<file path="config.mk">
export PLATFORM = asap7
export DESIGN_NAME = fsm_seq_monitor
export DESIGN_NICKNAME = d
export VERILOG_FILES = /design/src/rtl/fsm_mon_pkg.sv /design/src/rtl/seq_step_check.sv /design/src/rtl/fsm_seq_monitor.sv
export SDC_FILE = /design/constraint.sdc
export NUM_CORES = 1
export LEC_CHECK = 0
export CORE_ASPECT_RATIO = 1.1
export CORE_MARGIN = 3
export CORE_UTILIZATION = 35
export CORNER = BC
export DETAILED_ROUTE_END_ITERATION = 10
export DONT_BUFFER_PORTS = 1
export PLACE_DENSITY_LB_ADDON = 0.05
export SLEW_MARGIN = 10
export SYNTH_ARGS = -nofsm -noshare
export SYNTH_HDL_FRONTEND = slang
export SYNTH_HIERARCHICAL = 1
export SYNTH_MINIMUM_KEEP_SIZE = 0
export SYNTH_SLANG_ARGS = --single-unit
</file>
<file path="constraint.sdc">
# times in ps, capacitances in fF
create_clock -name clk -period 390 [get_ports clk]
set_input_delay 117 -clock clk [delete_from_list [all_inputs] [get_ports clk]]
set_output_delay 117 -clock clk [all_outputs]
set_load 5 [all_outputs]
</file>
<file path="src/rtl/fsm_mon_pkg.sv">
// fsm_mon_pkg: shared state encoding and default parameters for the sequence monitor.
package fsm_mon_pkg;
  typedef enum logic [1:0] {
    IDLE   = 2'b00,
    TRACK  = 2'b01,
    ALARM  = 2'b10,
    LOCKED = 2'b11
  } state_e;
  localparam int DEF_W           = 3;
  localparam int DEF_NCODES      = 4;
  localparam int DEF_CNT_W       = 8;
  localparam int DEF_LOCK_THRESH = 3;
  localparam int DEF_CNT_MAX     = (1 << DEF_CNT_W) - 1;
endpackage

</file>
<file path="src/rtl/seq_step_check.sv">
// seq_step_check: flags an out-of-range code or a step that is neither hold nor +1 mod NCODES.
module seq_step_check #(
  parameter int W      = 3,
  parameter int NCODES = 4
) (
  input  logic [W-1:0] last_good,
  input  logic [W-1:0] obs_code,
  input  logic         have_ref,
  output logic         is_violation
);
  logic [W-1:0] nxt;
  logic         bad_code;
  always_comb begin
    bad_code     = {1'b0, obs_code} >= (W+1)'(NCODES);
    nxt          = (last_good == W'(NCODES - 1)) ? '0 : last_good + 1'b1;
    is_violation = bad_code | (have_ref & (obs_code != last_good) & (obs_code != nxt));
  end
endmodule

</file>
<file path="src/rtl/fsm_seq_monitor.sv">
// fsm_seq_monitor: checks the sequencer walk, counts violations and locks fail-secure past a threshold.
module fsm_seq_monitor
  import fsm_mon_pkg::*;
#(
  parameter int W           = DEF_W,
  parameter int NCODES      = DEF_NCODES,
  parameter int CNT_W       = DEF_CNT_W,
  parameter int LOCK_THRESH = DEF_LOCK_THRESH
) (
  input  logic             clk,
  input  logic             rst,
  input  logic             obs_valid,
  input  logic [W-1:0]     obs_code,
  input  logic             clr_alarm,
  output logic             alarm,
  output logic             locked,
  output logic [CNT_W-1:0] err_count,
  output logic [W-1:0]     err_code,
  output logic [W-1:0]     last_good
);
  localparam logic [CNT_W-1:0] CNT_MAX = '1;
  localparam logic [CNT_W-1:0] LOCK_T  = CNT_W'(LOCK_THRESH);
  state_e           state_q, state_d;
  logic [CNT_W-1:0] err_count_q, err_count_d, cnt_inc;
  logic [W-1:0]     err_code_q, err_code_d, last_good_q, last_good_d;
  logic             step_viol, viol, go_lock;
  seq_step_check #(.W(W), .NCODES(NCODES)) u_chk (
    .last_good    (last_good_q),
    .obs_code     (obs_code),
    .have_ref     (state_q == TRACK || state_q == ALARM),
    .is_violation (step_viol)
  );
  always_ff @(posedge clk or posedge rst) begin
    if (rst) begin
      state_q     <= IDLE;
      err_count_q <= '0;
      err_code_q  <= '0;
      last_good_q <= '0;
    end else begin
      state_q     <= state_d;
      err_count_q <= err_count_d;
      err_code_q  <= err_code_d;
      last_good_q <= last_good_d;
    end
  end
  // A violation always beats clr_alarm in the same cycle; LOCKED ignores all inputs.
  always_comb begin
    viol        = obs_valid & step_viol & (state_q != LOCKED);
    cnt_inc     = (err_count_q == CNT_MAX) ? err_count_q : err_count_q + 1'b1;
    go_lock     = cnt_inc >= LOCK_T;
    case (state_q)
      IDLE, TRACK: state_d = viol ? (go_lock ? LOCKED : ALARM) : (obs_valid ? TRACK : state_q);
      ALARM:       state_d = viol ? (go_lock ? LOCKED : ALARM) : (clr_alarm ? IDLE : ALARM);
      default:     state_d = LOCKED;
    endcase
    err_count_d = viol ? cnt_inc : err_count_q;
    err_code_d  = viol ? obs_code : err_code_q;
    last_good_d = (obs_valid & ~viol & (state_q != LOCKED)) ? obs_code : last_good_q;
  end
  always_comb begin
    alarm     = (state_q == ALARM) || (state_q == LOCKED);
    locked    = state_q == LOCKED;
    err_count = err_count_q;
    err_code  = err_code_q;
    last_good = last_good_q;
  end
endmodule

</file>
<file path="asap7_excerpts/config.mk">
# From asap7/config.mk (excerpt)
# A value set with ?= is a default, which the design's own settings replace.
export DONT_USE_CELLS          = *x1p*_ASAP7* *xp*_ASAP7*
export DONT_USE_CELLS          += SDF* ICG*
export PLACE_DENSITY ?= 0.60
export MIN_ROUTING_LAYER       ?= M2
export MIN_CLK_ROUTING_LAYER   ?= M4
export MAX_ROUTING_LAYER       ?= M7
</file>
<file path="asap7_excerpts/tech.lef">
# From asap7/lef/asap7_tech_1x_201209.lef (excerpt)
LAYER M1
  TYPE ROUTING ;
  DIRECTION VERTICAL ;
  PITCH 0.036 ;
  WIDTH 0.018 ;
END M1
LAYER M2
  TYPE ROUTING ;
  DIRECTION HORIZONTAL ;
  WIDTH 0.018 ;
  PITCH 0.045 0.036 ;
END M2
LAYER M3
  TYPE ROUTING ;
  DIRECTION VERTICAL ;
  PITCH 0.036 ;
  WIDTH 0.018 ;
END M3
LAYER M4
  TYPE ROUTING ;
  DIRECTION HORIZONTAL ;
  PITCH 0.048 ;
  WIDTH 0.024 ;
END M4
LAYER M5
  TYPE ROUTING ;
  DIRECTION VERTICAL ;
  PITCH 0.048 ;
  WIDTH 0.024 ;
END M5
LAYER M6
  TYPE ROUTING ;
  DIRECTION HORIZONTAL ;
  PITCH 0.064 ;
  WIDTH 0.032 ;
END M6
LAYER M7
  TYPE ROUTING ;
  DIRECTION VERTICAL ;
  PITCH 0.064 ;
  WIDTH 0.032 ;
  TYPE ROUTING ;
  DIRECTION VERTICAL ;
END M7
# From asap7/lef/asap7sc7p5t_28_R_1x_220121a.lef (excerpt)
SITE asap7sc7p5t
  CLASS CORE ;
  SIZE 0.054 BY 0.270 ;
END asap7sc7p5t
</file>
<file path="asap7_excerpts/setRC.tcl">
# From asap7/setRC.tcl (excerpt)
# kohm/um and fF/um, for estimates until the routed wires are extracted.
set_layer_rc -layer M2 -resistance 4.62311E-02 -capacitance 1.84542E-01
set_layer_rc -layer M3 -resistance 3.63251E-02 -capacitance 1.53955E-01
set_layer_rc -layer M4 -resistance 2.03083E-02 -capacitance 1.89434E-01
set_layer_rc -layer M5 -resistance 1.93005E-02 -capacitance 1.71593E-01
set_layer_rc -layer M6 -resistance 1.18619E-02 -capacitance 1.76146E-01
set_layer_rc -layer M7 -resistance 1.25311E-02 -capacitance 1.47030E-01
set_wire_rc -signal -resistance 3.23151E-02 -capacitance 1.73323E-01
set_wire_rc -clock -resistance 5.13971E-02 -capacitance 1.44549E-01
</file>
<file path="asap7_excerpts/cells.lib">
/* Parts of the Liberty data used for synthesis and timing (excerpt, values as in the source).
   Cells: for some kinds of gate, the type with the most instances after synthesis of the first run.
   Some cells of the worst setup path after synthesis of the first run are included. Delay tables
   are given for some arcs of that path. Of an arc's conditions, only those that set its delay on
   the path are kept. Further tables are examples, with their first few index points only. All files
   have the units and conditions of the first. Other cells, attributes and tables are omitted. */
/* asap7/lib/NLDM/asap7sc7p5t_AO_RVT_FF_nldm_211120.lib.gz */
library (asap7sc7p5t_AO_RVT_FF_nldm_211120) {
  delay_model : table_lookup;
  capacitive_load_unit (1,ff);
  leakage_power_unit : "1pW";
  time_unit : "1ps";
  voltage_unit : "1V";
  input_threshold_pct_fall : 50;
  input_threshold_pct_rise : 50;
  nom_temperature : 0;
  nom_voltage : 0.77;
  output_threshold_pct_fall : 50;
  output_threshold_pct_rise : 50;
  slew_lower_threshold_pct_fall : 10;
  slew_lower_threshold_pct_rise : 10;
  slew_upper_threshold_pct_fall : 90;
  slew_upper_threshold_pct_rise : 90;
  operating_conditions (PVT_0P77V_0C) {
    process : 1;
    temperature : 0;
    voltage : 0.77;
  }
  lu_table_template (delay_template_7x7_x1) {
    variable_1 : input_net_transition;
    variable_2 : total_output_net_capacitance;
  }
  cell (AO21x1_ASAP7_75t_R) {
    area : 0.08748;
    leakage_power () {
      value : 82.0151;
    }
    pin (Y) {
      direction : output;
      function : "(A1 * A2) + (B)";
    }
    pin (A1) {
      direction : input;
      capacitance : 0.620008;
    }
    pin (A2) {
      direction : input;
      capacitance : 0.634173;
    }
    pin (B) {
      direction : input;
      capacitance : 0.634463;
    }
  }
  cell (AOI22x1_ASAP7_75t_R) {
    area : 0.1458;
    pin (Y) {
      direction : output;
      function : "(!A1 * !B1) + (!A1 * !B2) + (!A2 * !B1) + (!A2 * !B2)";
      timing () {
        related_pin : "A2";
        timing_sense : negative_unate;
        timing_type : combinational;
        when : "(A1 * !B1 * B2)";
        cell_rise (delay_template_7x7_x1) {
          index_1 ("5, 10, 20, 40, 80, 160, 320");
          index_2 ("0.72, 1.44, 2.88, 5.76, 11.52, 23.04, 46.08");
          values ( \
            "8.3588, 10.314, 14.0665, 21.452, 36.1019, 65.2797, 123.576", \
            "9.84388, 11.6912, 15.4806, 22.9356, 37.6025, 66.7797, 125.049", \
            "12.3143, 14.6556, 18.6225, 25.9836, 40.6921, 69.8301, 128.122", \
            "15.7947, 18.8215, 23.9511, 32.3951, 47.1632, 76.4916, 134.293", \
            "20.6173, 24.5355, 31.0915, 42.2538, 59.7625, 89.0254, 146.912", \
            "27.6393, 32.6268, 41.1018, 55.6657, 78.5849, 114.418, 173.787", \
            "38.2919, 44.5603, 55.6535, 73.7382, 104.24, 150.652, 223.837" \
          );
        }
      }
    }
    pin (A1) {
      direction : input;
      capacitance : 1.19891;
    }
    pin (A2) {
      direction : input;
      capacitance : 1.33496;
    }
    pin (B1) {
      direction : input;
      capacitance : 1.10319;
    }
    pin (B2) {
      direction : input;
      capacitance : 1.24856;
    }
  }
}
/* asap7/lib/NLDM/asap7sc7p5t_INVBUF_RVT_FF_nldm_220122.lib.gz */
library (asap7sc7p5t_INVBUF_RVT_FF_nldm_211120) {
  cell (INVx1_ASAP7_75t_R) {
    area : 0.04374;
    leakage_power () {
      value : 32.6162;
    }
    pin (Y) {
      direction : output;
      function : "!A";
    }
    pin (A) {
      direction : input;
      capacitance : 0.683716;
    }
  }
}
/* asap7/lib/NLDM/asap7sc7p5t_OA_RVT_FF_nldm_211120.lib.gz */
library (asap7sc7p5t_OA_RVT_FF_nldm_211120) {
  lu_table_template (delay_template_7x7_x1) {
    variable_1 : input_net_transition;
    variable_2 : total_output_net_capacitance;
  }
  cell (OA211x2_ASAP7_75t_R) {
    area : 0.11664;
    pin (Y) {
      direction : output;
      function : "(A1 * B * C) + (A2 * B * C)";
      timing () {
        related_pin : "B";
        timing_sense : positive_unate;
        timing_type : combinational;
        when : "(A1 * A2 * C)";
        cell_fall (delay_template_7x7_x1) {
          index_1 ("5, 10, 20, 40, 80, 160, 320");
          index_2 ("1.44, 2.88, 5.76, 11.52, 23.04, 46.08, 92.16");
          values ( \
            "25.5709, 28.4498, 33.0229, 40.6906, 54.6497, 81.6411, 135.344", \
            "27.1545, 30.0301, 34.6137, 42.2793, 56.2518, 83.2508, 136.919", \
            "30.2822, 33.1619, 37.7473, 45.4664, 59.4371, 86.4662, 140.152", \
            "37.2423, 40.0897, 44.6696, 52.339, 66.1468, 93.1346, 146.809", \
            "48.6831, 51.7503, 56.5542, 64.3494, 78.3568, 105.297, 158.872", \
            "65.2794, 68.6959, 73.9071, 82.1731, 96.3258, 123.216, 176.919", \
            "90.0987, 93.9446, 99.7867, 108.586, 123.282, 150.49, 204.032" \
          );
        }
      }
    }
    pin (A1) {
      direction : input;
      capacitance : 0.541166;
    }
    pin (A2) {
      direction : input;
      capacitance : 0.570419;
    }
    pin (B) {
      direction : input;
      capacitance : 0.437017;
    }
    pin (C) {
      direction : input;
      capacitance : 0.447261;
    }
  }
  cell (OA21x2_ASAP7_75t_R) {
    area : 0.10206;
    leakage_power () {
      value : 118.393;
    }
    pin (Y) {
      direction : output;
      function : "(A1 * B) + (A2 * B)";
    }
    pin (A1) {
      direction : input;
      capacitance : 0.618357;
    }
    pin (A2) {
      direction : input;
      capacitance : 0.64849;
    }
    pin (B) {
      direction : input;
      capacitance : 0.636321;
    }
  }
}
/* asap7/lib/NLDM/asap7sc7p5t_SIMPLE_RVT_FF_nldm_211120.lib.gz */
library (asap7sc7p5t_SIMPLE_RVT_FF_nldm_250407) {
  lu_table_template (delay_template_7x7) {
    variable_1 : input_net_transition;
    variable_2 : total_output_net_capacitance;
  }
  cell (AND2x4_ASAP7_75t_R) {
    area : 0.1458;
    pin (Y) {
      direction : output;
      function : "(A * B)";
      timing () {
        related_pin : "A";
        timing_sense : positive_unate;
        timing_type : combinational;
        cell_fall (delay_template_7x7) {
          index_1 ("5, 10, 20, 40, 80, 160, 320");
          index_2 ("2.88, 5.76, 11.52, 23.04, 46.08, 92.16, 184.32");
          values ( \
            "14.2719, 16.503, 20.3198, 27.2873, 40.8339, 67.7244, 121.445", \
            "15.9704, 18.202, 22.021, 29.0008, 42.5508, 69.4393, 123.17", \
            "19.2737, 21.5035, 25.3264, 32.3034, 45.8536, 72.7428, 126.48", \
            "24.3851, 26.717, 30.6194, 37.6596, 51.2071, 78.1241, 131.834", \
            "31.6507, 34.1595, 38.2088, 45.3328, 58.9173, 85.8292, 139.525", \
            "42.1479, 44.9063, 49.266, 56.5501, 70.1588, 97.037, 150.771", \
            "57.9601, 61.1127, 65.9182, 73.6044, 87.3246, 114.126, 167.777" \
          );
        }
      }
    }
    pin (A) {
      direction : input;
      capacitance : 1.12829;
    }
    pin (B) {
      direction : input;
      capacitance : 1.0873;
    }
  }
  cell (NAND2x1_ASAP7_75t_R) {
    area : 0.08748;
    cell_leakage_power : 73.0228;
    leakage_power () {
      value : 73.0228;
    }
    pin (Y) {
      direction : output;
      function : "(!A) + (!B)";
    }
    pin (A) {
      direction : input;
      capacitance : 1.07898;
    }
    pin (B) {
      direction : input;
      capacitance : 1.08055;
    }
  }
}
/* asap7/lib/NLDM/asap7sc7p5t_SEQ_RVT_FF_nldm_220123.lib */
library (asap7sc7p5t_SEQ_RVT_FF_nldm_220123) {
  power_lut_template (passive_power_template_7x1) {
    variable_1 : input_transition_time;
  }
  cell (DFFASRHQNx1_ASAP7_75t_R) {
    area : 0.37908;
    leakage_power () {
      value : 190.671;
    }
    pin (QN) {
      direction : output;
      function : "IQN";
    }
    pin (CLK) {
      direction : input;
      capacitance : 0.503152;
      internal_power () {
        when : "(!D * !RESETN * !SETN * !QN)";
        rise_power (passive_power_template_7x1) {
          index_1 ("5, 10");
          values ( \
            "0.3345, 0.32966" \
          );
        }
      }
    }
    pin (D) {
      direction : input;
      capacitance : 0.623429;
    }
    pin (RESETN) {
      direction : input;
      capacitance : 0.802909;
    }
    pin (SETN) {
      direction : input;
      capacitance : 1.16446;
    }
    ff (IQN,IQNN) {
      clear : "!SETN";
      clocked_on : "CLK";
      next_state : "!D";
      preset : "!RESETN";
    }
  }
}
</file>
==> Cells and area after synthesis of the first run, for the excerpt's cell types <==
{ "synth_cells_by_type": {"columns": ["cell", "n", "area_um2"], "rows": [
  ["INVx1", 20, 0.875],
  ["DFFASRHQNx1", 16, 6.065],
  ["OA21x2", 12, 1.225],
  ["AO21x1", 8, 0.700],
  ["NAND2x1", 7, 0.612],
  ["OA211x2", 4, 0.467],
  ["AND2x4", 1, 0.146],
  ["AOI22x1", 1, 0.146],
  ["types not in the excerpt (15)", 36, 3.791],
  ["all cells", 105, 14.026]
]} }

==> Cell delays on the worst setup path before layout of the first run <==
Ideal clock, no wire load.
{ "synth_path_start": {"path_type": "input to register", "input_arrival_ps": 117.0} }
{ "synth_path_arcs": {"columns": ["cell", "arc", "edges", "input_slew_ps", "fanout", "output_load_fF", "cell_delay_ps", "out_arrival_ps"], "rows": [
  ["OA21x2", "A2 to Y", "fall to fall", 0.0, 1, 0.63, 14.1, 131.1],
  ["OR4x1", "D to Y", "fall to fall", 6.2, 1, 1.15, 27.4, 158.4],
  ["AO31x2", "A3 to Y", "fall to fall", 12.7, 5, 4.55, 21.2, 179.7],
  ["AND2x4", "A to Y", "fall to fall", 14.3, 8, 5.95, 19.7, 199.4],
  ["OA211x2", "C to Y", "fall to fall", 10.9, 1, 0.43, 26.9, 226.3],
  ["OA211x2", "B to Y", "fall to fall", 8.7, 1, 1.33, 26.5, 252.8],
  ["AOI22x1", "A2 to Y", "fall to rise", 11.0, 1, 0.62, 9.8, 262.7]
]} }
{ "synth_capture": {"arrival_ps": 262.7, "required_ps": 374.7, "slack_ps": 112.0} }

==> summary.md, run 1 <==
| Metric | Value |
|---|---|
| Status | `finished, final reports clean` |
| Via/cell ratio | `approximately 5.7` |
| Routability cong. | `~0.47` |
| Routed len/inst | `about 1.8 microns` |
| Setup Viol. Count Final | `0` |
| # diodes | `0` |
| Fin. max-slew vios | `0` |
| RSZ-0062 raised after global routing | `false` |
| Num rows | `23` |
| Sequential area share after synthesis | `0.432` |
| M4 wire length | `a little under 30 microns` |
| Total chip power | `0.0895 mW` |
| Area Overhead vs Synth | `14.4%` |
| Setup TNS | `0 ps` |
| Peak fanout along the critical path | `8` |
| Relative slew slack | `0.677` |
| WL M3 | `approximately 140 microns` |
| Clk pin slew, worst setup/hold paths | `about 21 ps` |
| Internal Power | `between 0.06 and 0.07 mW` |
| Mapped Avg Cell Area | `0.134 sq um` |
| DR pass1 iterations | `2` |
| Via count | `948` |
| Pwr dens | `~5600 nW/um^2` |
| Layout Nets | `between 100 and 150` |
| Clock Tree Root | `BUFx2` |
| Flop pwr share | `0.478` |
| Clock Latency Late Sink | `between 30 and 40 ps` |
| Worst Tran Pin Value | `103 ps` |
| Final HPWL DP | `~240 microns` |
| CTS hold repair buffers | `0` |
| Dominant cells by area after synthesis | `DFFASRHQNx1 (43%), OA21x2 (8.7%), INVx1 (6.2%)` |
| Share of the synthesized area in the top cell type | `0.432` |
| PostCTS Resize Cnt | `0` |
| Vias in the first global route | `around 870` |
| Critical Path RT | `around 400 ps` |
| Cell Area, Synth | `14.0 sq um` |
| Fraction of layout cells with a size suffix above 1 | `0.264` |
| Setup crit start kind | `input pin` |
| Hold Violations, Final | `0` |
| Sw Share | `0.266` |
| Cells after synthesis | `between 100 and 150` |
| CTS tree | `built` |
| Die X-Extent | `approximately 12 microns` |
| Largest net degree at the start of global routing | `17` |
| Fill count | `205` |
| Max-Cap Viols | `0` |
| Syn. warnings | `33` |
| NetSw | `~0.024 mW` |
| Final wirelength | `296 microns` |
| Initial DRC count | `34` |
| Synth unique cells | `23` |
| Setup bufs post-CTS | `0` |
| Clock H-tree levels | `1` |
| GR Overflow Total | `0` |
| Lkg Pwr | `a little under 9 nW` |
| Period utilization | `0.640` |
| Clock Skews | `between 2 and 3 ps` |
| Die ar. | `between 150 and 200 sq um` |
| Crit path capture type | `flop` |
| Cell taking the most area after synthesis | `DFFASRHQNx1` |
| F_max | `around 4000 MHz` |
| Setup Crit Path Kind | `input pin to flop` |
| Initial Util | `0.377` |
| Clock share of power | `0.470` |
| Clk sinks | `16` |
| First-pass GRT wire length | `463 microns` |
| Clock Path Buffers | `2` |
| CP arrival | `268 ps` |
| Highest ir drop seen on vdd | `1400 uV` |
| CORE AREA | `~37 sq um` |
| I/O Pins | `23` |
| WL M2 | `around 110 microns` |
| PortBufs | `0` |
| Final min period | `around 250 ps` |
| DRC viols | `0` |
| Hold Crit Class | `flop to flop` |
| Async SR Flop Fraction | `1.00` |
| Register bit count reported by yosys | `16` |
| Ys flop type | `DFFASRHQNx1` |
| Die Height | `about 13 microns` |
| Gate power share | `0.052` |
| GRT Util Overall | `0.0242` |
| CTS buffer count | `3` |
| Post-route ant nets | `0` |
| Top Metal Used | `M5` |
-- routing by layer --
| metal | GRT usage | vias to the layer above |
|---|---|---|
| M7 | 0 | - |
| M6 | 0 | 0 |
| M5 | 0.0105 | 0 |
| M4 | 0.0157 | 17 |
| M3 | 0.0477 | 39 |
| M2 | 0.0443 | 532 |
| M1 | - | 360 |
-- placed cells by master, fill, tap and decap left out, drive strengths merged, types with 5 or more instances in the layout --
cell type	instances
AO21	8
OA21	12
TIEHI	16
OR2	6
NAND2	7
DFFASRHQN	16
INV	21
OAI21	5
-- registers in the layout (all words and copies together) (netlist names) --
signal     cells
state_q        2
err_code       3
err_count      8
last_good      3
-- worst paths after layout --
path	from	to	slack, ps	depth (start not counted)
max	obs_code[0]	state_q[0]	140	7
min	err_count[7]	err_count[7]	44	1
max reg2reg	last_good[0]	state_q[0]	142	9
min reg2reg	err_count[7]	err_count[7]	44	1
max in group asynchronous	rst	err_count[4]	279	1
min in group asynchronous	rst	err_count[6]	92	1
-- cell type report --
type	instances	area, sq um	share of cell area
clock buffers	4	0.394	0.0245
inverters	21	0.933	0.0581
multi-input cells	64	6.62	0.412
flip-flops and latches	16	6.07	0.378
well taps	46	1.34	0.0836
tie cells	16	0.700	0.0436
-- power by group through the flow --
stage | combinational (mW) | clock [mW] | sequential, mW
final | 0.00465 | 0.0421 | 0.0427
after floorplan | 0.00426 | 0 | 0.0441
after detailed placement | 0.00467 | 0 | 0.0442
after global routing | 0.00501 | 0.0447 | 0.0427
after global placement | 0.00465 | 0 | 0.0442
after CTS | 0.00467 | 0.0429 | 0.0427
-- kinds of logic after synthesis --
| family | count (synthesis) | share of synthesized area |
|---|---|---|
| AO/OA/AOI/OAI | 35 | 0.272 |
| AND/OR/NAND/NOR | 28 | 0.188 |
| buffers and inverters | 24 | 0.0925 |
| flip-flops | 16 | 0.432 |
| XOR/XNOR | 1 | 0.0114 |
| other | 1 | 0.00312 |
-- stage by stage --
step | std cells | hold slack, ps | setup slack, ps | util | cell area, sq um
2_1_floorplan | 120 | 41.2 | 112 | - | 14.7
3_3_place_gp | 163 | 43.6 | 107 | 0.421 | 15.7
3_5_place_dp | 163 | 43.5 | 106 | 0.421 | 15.7
4_1_cts | 167 | 43.8 | 140 | 0.431 | 16.1
5_1_grt | 167 | 44.8 | 134 | 0.431 | 16.1
6_report | 167 | 43.7 | 140 | 0.431 | 16.1
-- synthesized netlist by cell type, types with 2 or more instances --
library cell  count
OR3x1             4
OR4x1             4
DFFASRHQNx1      16
INVx1            20
AOI21x1           4
AND2x2            2
OR2x2             6
BUFx6f            2
NOR2x1            2
NAND2x1           7
AO21x1            8
OAI21x1           5
OA211x2           4
OA21x2           12
-- worst max-delay path, stage by stage --
cell and delay [ps]:
OA21x2 14, OR4x1 28, AO31x2 22, AND2x4 21, OA211x2 28, OA211x2 27, AOI22x1 10
No activity file was read; power rests on OpenSTA's default activity.
==> run 2, diff against run 1 <==
- clock period: 390 -> 240 ps (I/O delays scaled with it)
==> run 2 against run 1 <==
Compared with the run above:
- critical path depth rose by 2
- total power rose by 63%
- non-clock buffer count rose by 6
- wire length fell by 1.4%
- sequential power rose by 63%
- first-iteration DRC count fell by 44%
- cell area rose by 3.3%
- global-route usage fell by 0.085 points
- count of clock-buffer cells in the layout did not move
- sequential cell count did not move
- critical endpoint unchanged
==> summary.md, run 2 (synthesis gave the netlist of run 1 again) <==
| Metric | Value |
|---|---|
| Clock Latency Late Sink | `33 ps (about the same)` |
| Clock Tree Root | `BUFx2` |
| CP arrival | `241 ps (-28 ps)` |
| Layout Nets | `135 (+4.7%)` |
| Reg-to-reg critical path startpoint | `last_good[0]` |
| Critical Path Max Stage Delay | `41 ps (+13 ps)` |
| Vias in the first global route | `845 (-3.2%)` |
| Highest ir drop seen on vdd | `2320 uV (+66%)` |
| Fill count | `208 (+1.5%)` |
| M4 wire length | `27 microns (-6.9%)` |
| Hold Violations, Final | `0 (unchanged)` |
| Commonest non-fill, non-tap cell in the layout | `INVx1` |
| RSZ-0062 raised after global routing | `false` |
| CTS tree | `built` |
| Lkg Pwr | `9.58 nW (+7.1%)` |
| Setup crit start kind | `flop` |
| CTS hold repair buffers | `0 (unchanged)` |
| Num rows | `23 (unchanged)` |
| Clk pin slew, worst setup/hold paths | `22 ps (+2 ps)` |
| CP startpoint | `last_good[0]` |
| Critical Path RT | `260 ps (-148 ps)` |
| Routed len/inst | `1.69 microns (-4.8%)` |
| Largest net degree at the start of global routing | `17 (unchanged)` |
| Relative slew slack | `0.684 (+0.00715)` |
| Setup Viol. Count Final | `0 (unchanged)` |
| Status | `finished, final reports clean` |
| Fraction of layout cells with a size suffix above 1 | `0.299 (+0.0347)` |
| CP max-delay cell | `DFFASRHQNx1` |
| Die Height | `12.6 microns (unchanged)` |
| Pre-CTS setup slack | `8.87 ps (-97.1 ps)` |
| Final wirelength | `292 microns (-1.4%)` |
| CP dominant cell by count | `OA211x2` |
| Initial DRC count | `19 (-44%)` |
| Initial Util | `0.377 (unchanged)` |
| WL M3 | `135 microns (-5.6%)` |
| Max-Cap Viols | `0 (unchanged)` |
| F_max | `4540 MHz` |
| Clock Skews | `2.88 ps (+0.289 ps)` |
| Pwr dens | `8790 nW/um^2 (+58%)` |
| DRC viols | `0 (unchanged)` |
| Crit path cell chain | `INVx1 -> INVx2 -> OA21x2 -> OR4x1 -> AO31x2 -> AND2x4 -> OA211x2 -> OA211x2 -> AOI22x1` |
| Worst Tran Pin Value | `101 ps (-2.29 ps)` |
| Final setup margin | `19.6 ps (-121 ps)` |
| Setup TNS | `0 ps (unchanged)` |
| WL M2 | `110 microns (+1.9%)` |
| Clock H-tree levels | `1 (unchanged)` |
| Die X-Extent | `12.0 microns (unchanged)` |
| Area Overhead vs Synth | `18.2%` |
| Most frequent cells in the layout | `INVx1 (20), DFFASRHQNx1 (16), TIEHIx1 (16)` |
| Crit path capture type | `flop` |
| Area post-placement | `16.2 sq um (+3.4%)` |
| Total chip power | `0.146 mW (+63%)` |
| Die ar. | `152 sq um (unchanged)` |
| GRT Util Overall | `0.0233 (-0.000850)` |
| Final min period | `220 ps` |
| Setup Crit Path Kind | `flop to flop` |
| Post-route ant nets | `0 (unchanged)` |
| CORE AREA | `37.2 sq um (unchanged)` |
| Period utilization | `0.918` |
| Hold WS | `35.4 ps (-8.28 ps)` |
| PostCTS Resize Cnt | `0 (unchanged)` |
| Hold path startpoint | `obs_valid` |
| CTS buffer count | `3 (unchanged)` |
| Fin. max-slew vios | `0 (unchanged)` |
| Via/cell ratio | `5.39 (-5.0%)` |
| Post-route cell area | `16.6 sq um (+3.3%)` |
| Setup bufs post-CTS | `0 (unchanged)` |
| Routability cong. | `0.470 (-0.25%)` |
| DR pass1 iterations | `3 (+1)` |
| I/O Pins | `23 (unchanged)` |
| Hold Crit Class | `input pin to flop` |
| Clk sinks | `16 (unchanged)` |
| Largest register FFs | `8 (unchanged)` |
| Final HPWL DP | `243 microns (+1.5%)` |
| First-pass GRT wire length | `444 microns (-4.1%)` |
| # diodes | `0 (unchanged)` |
| PortBufs | `0 (unchanged)` |
| Via count | `933 (-1.6%)` |
| Peak fanout along the critical path | `4 (-4)` |
| Clock Path Buffers | `2 (unchanged)` |
| GR Overflow Total | `0 (unchanged)` |
run 2: cell count changes in the layout (fill, tap and decap cells not counted), sizes merged:
cell | previous run | this run
BUF | 4 | 10
run 2: power breakdown:
group / total (mW) / switching [mW] / internal [mW] / leakage, nW
sequential: 0.0694 / 0 / 0.0694 / 1.84
clock: 0.0684 / 0.0327 / 0.0356 / 0.283
combinational: 0.00796 / 0.00595 / 0.00200 / 7.46
total: 0.146 / 0.0387 / 0.107 / 9.58
run 2: layout make-up:
class	count	area (sq um)	share of cell area
flip-flops and latches	16	6.07	0.366
multi-input cells	64	6.62	0.399
well taps	46	1.34	0.0809
clock buffers	4	0.394	0.0237
tie cells	16	0.700	0.0422
repair buffers	6	0.525	0.0317
inverters	21	0.933	0.0563
run 2: path summary, 6_finish.rpt:
check / endpoint / slack (ps) / cells past startpoint
min in group asynchronous: err_count[5] / 46 / 1
hold / removal: state_q[0] / 35 / 2
setup reg to reg: state_q[0] / 20 / 9
hold reg to reg: err_count[7] / 44 / 1
max in group asynchronous: err_count[1] / 175 / 1
setup / recovery: state_q[0] / 20 / 9
run 2: through the flow:
step	cells	utilization
final	173	0.445
after global routing	173	0.445
after CTS	173	0.445
after detailed placement	169	0.435
after global placement	169	0.435
after floorplan	120	-
run 2: critical path: cells and delay by family (launching register included):
family,cells,cell delay (ps)
simple gates,2,45
flops,1,41
compound gates,5,100
buf+inv,2,21
run 2: per-layer routing:
| metal | track usage | share of wire | vias to the layer above |
|---|---|---|---|
| M5 | 0.0110 | 0.065 | 0 |
| M6 | 0 | 0 | 0 |
| M2 | 0.0467 | 0.38 | 505 |
| M7 | 0 | 0 | - |
| M1 | - | - | 372 |
| M4 | 0.0142 | 0.092 | 16 |
| M3 | 0.0426 | 0.46 | 40 |
==> run 3, diff against run 2 <==
- PLACE_DENSITY: unset -> 0.59
- PLACE_DENSITY_LB_ADDON: 0.05 -> unset
==> run 3 against run 2 <==
Compared with the run above:
- sequential cell count unchanged
- highest routed layer unchanged
- largest cell class unchanged
- count of clock-buffer cells in the layout down 1
- global-route usage up 0.085 points
- setup slack worse by 3.8 ps
- hold slack better by 1.8 ps
- cell count unchanged
- via count up 2.8%
==> summary.md, run 3 (synthesis gave the netlist of run 1 again) <==
| Metric | Value |
|---|---|
| Status | `finished, final reports clean` |
| Pwr dens | `7590 nW/um^2 (-14%)` |
| CTS tree | `built` |
| Most frequent cells in the layout | `INVx1 (20), DFFASRHQNx1 (16), TIEHIx1 (16)` |
| DRC viols | `0 (unchanged)` |
| PortBufs | `0 (unchanged)` |
| Area Overhead vs Synth | `17.6%` |
| NetSw | `0.0370 mW (-4.4%)` |
| Fin. max-slew vios | `0 (unchanged)` |
| Multi-input gate area | `6.62 sq um (unchanged)` |
| CP arrival | `243 ps (+2 ps)` |
| Largest register FFs | `8 (unchanged)` |
| Clock H-tree levels | `1 (unchanged)` |
| R2r endpoint | `state_q[0]` |
| Layout Nets | `136 (+0.74%)` |
| GR Overflow Total | `0 (unchanged)` |
| Hold path startpoint | `obs_valid` |
| Peak fanout along the critical path | `5 (+1)` |
| Sw Share | `0.295 (+0.0299)` |
| Relative slew slack | `0.685 (+0.00121)` |
| Post-route ant nets | `0 (unchanged)` |
| Initial Util | `0.377 (unchanged)` |
| # diodes | `0 (unchanged)` |
| Setup Crit Path Kind | `flop to flop` |
| CORE AREA | `37.2 sq um (unchanged)` |
| Reg2Reg Depth | `9 (unchanged)` |
| Flop-to-flop setup slack | `16 ps (-4 ps)` |
| Routed len/inst | `1.73 microns (+2.7%)` |
| PostCTS Resize Cnt | `0 (unchanged)` |
| FF/Latch Area | `6.07 sq um (unchanged)` |
| Clk pin slew, worst setup/hold paths | `20 ps (-2 ps)` |
| Gate power share | `0.060 (+0.005)` |
| Flop pwr share | `0.555 (+0.079)` |
| Worst Tran Pin Value | `101 ps (-0.388 ps)` |
| Layout Utilization | `0.443 (-0.00235)` |
| Fill count | `213 (+2.4%)` |
| Reg-to-reg critical path startpoint | `last_good[0]` |
| F_max | `4460 MHz (-1.7%)` |
| Setup crit start kind | `flop` |
| Routability cong. | `0.468 (-0.40%)` |
| RSZ-0062 raised after global routing | `false` |
| Setup bufs post-CTS | `0 (unchanged)` |
| Hold Path Depth | `2 (unchanged)` |
| Vias in the first global route | `917 (+8.5%)` |
| Final min period | `224 ps (+3.81 ps)` |
| GRT Util Overall | `0.0242 (+0.000849)` |
| Via/cell ratio | `5.54 (+2.8%)` |
| First-pass GRT wire length | `472 microns (+6.3%)` |
| Clock share of power | `0.384 (-0.085)` |
| CTS buffer count | `3 (unchanged)` |
| Final wirelength | `300 microns (+2.7%)` |
| Lkg Pwr | `9.57 nW (about the same)` |
| Internal Power | `0.0882 mW (-18%)` |
| Fraction of layout cells with a size suffix above 1 | `0.299 (unchanged)` |
| Hold Crit Class | `input pin to flop` |
| Hold Violations, Final | `0 (unchanged)` |
| Clock Path Buffers | `2 (unchanged)` |
| DR pass1 iterations | `2 (-1)` |
| Num rows | `23 (unchanged)` |
| Die Height | `12.6 microns (unchanged)` |
| Clk sinks | `16 (unchanged)` |
| Hold Path End | `state_q[0]` |
| Critical Path RT | `259 ps (about the same)` |
| Total chip power | `0.125 mW (-14%)` |
| Via count | `959 (+2.8%)` |
| Commonest non-fill, non-tap cell in the layout | `INVx1` |
| Clock Tree Root | `BUFx2` |
| Die X-Extent | `12.0 microns (unchanged)` |
| Die ar. | `152 sq um (unchanged)` |
| Max-Cap Viols | `0 (unchanged)` |
| Largest net degree at the start of global routing | `17 (unchanged)` |
| Period utilization | `0.934 (+0.0159)` |
| CTS hold repair buffers | `0 (unchanged)` |
| Highest ir drop seen on vdd | `2120 uV (-8.5%)` |
| Clock Latency Late Sink | `32 ps (about the same)` |
| I/O Pins | `23 (unchanged)` |
| Setup Viol. Count Final | `0 (unchanged)` |
| Final HPWL DP | `250 microns (+2.6%)` |
| Setup TNS | `0 ps (unchanged)` |
| Initial DRC count | `12 (-7)` |
| Crit path capture type | `flop` |
| Clock Skews | `2.13 ps (-0.751 ps)` |
==> run 3: changes by cell type in the layout (fill, tap and decap cells not counted) <==
cell	before	now
BUFx3	6	7
BUFx8	1	0
==> run 3: final cells by class <==
class                   count  share of cell area
clock buffers               3              0.0133
inverters                  21              0.0566
multi-input cells          64               0.401
flip-flops and latches     16               0.368
well taps                  46              0.0813
tie cells                  16              0.0424
repair buffers              7              0.0371
==> run 3: worst max-delay path by stage <==
stage	cells after the start	start	slack, ps	to
final	9	last_good[0]	16	state_q[0]
after CTS	9	last_good[0]	17	state_q[0]
after global placement	7	obs_code[0]	8	state_q[0]
after floorplan	9	last_good[0]	4	state_q[0]
after detailed placement	7	obs_code[0]	6	state_q[0]
after global routing	9	last_good[0]	9	state_q[0]
==> run 3: power groups by stage <==
stage / registers, mW / logic, mW / clock network, mW
6_report: 0.0695 / 0.00756 / 0.0481
5_1_grt: 0.0694 / 0.00808 / 0.0516
4_1_cts: 0.0695 / 0.00752 / 0.0492
3_5_place_dp: 0.0717 / 0.00752 / 0
3_3_place_gp: 0.0717 / 0.00745 / 0
2_1_floorplan: 0.0717 / 0.00692 / 0
==> run 3: metal layers <==
layer | routed length, microns | up-vias | GRT usage | part of all wire
M7 | 0 | - | 0 | 0
M6 | 0 | 0 | 0 | 0
M5 | 13 | 0 | 0.00863 | 0.043
M4 | 34 | 15 | 0.0165 | 0.11
M3 | 148 | 47 | 0.0485 | 0.49
M2 | 103 | 524 | 0.0443 | 0.34
M1 | - | 373 | - | -
==> run 3: critical path, cell delays in order, from the launching register on <==
cell	delay [ps]
DFFASRHQNx1	41
INVx1	12
INVx2	9
OA21x2	17
OR4x1	28
AO31x2	22
AND2x4	18
OA211x2	26
OA211x2	27
AOI22x1	10
==> run 3: metrics by stage <==
step	cells	hold WS, ps	instance area (sq um)	worst slack (ps)
after floorplan	120	41.2	14.7	3.79
after global placement	170	44.5	16.3	7.82
after detailed placement	170	44.2	16.3	6.11
after CTS	173	36.0	16.5	16.6
after global routing	173	36.3	16.5	9.07
final	173	37.2	16.5	15.8
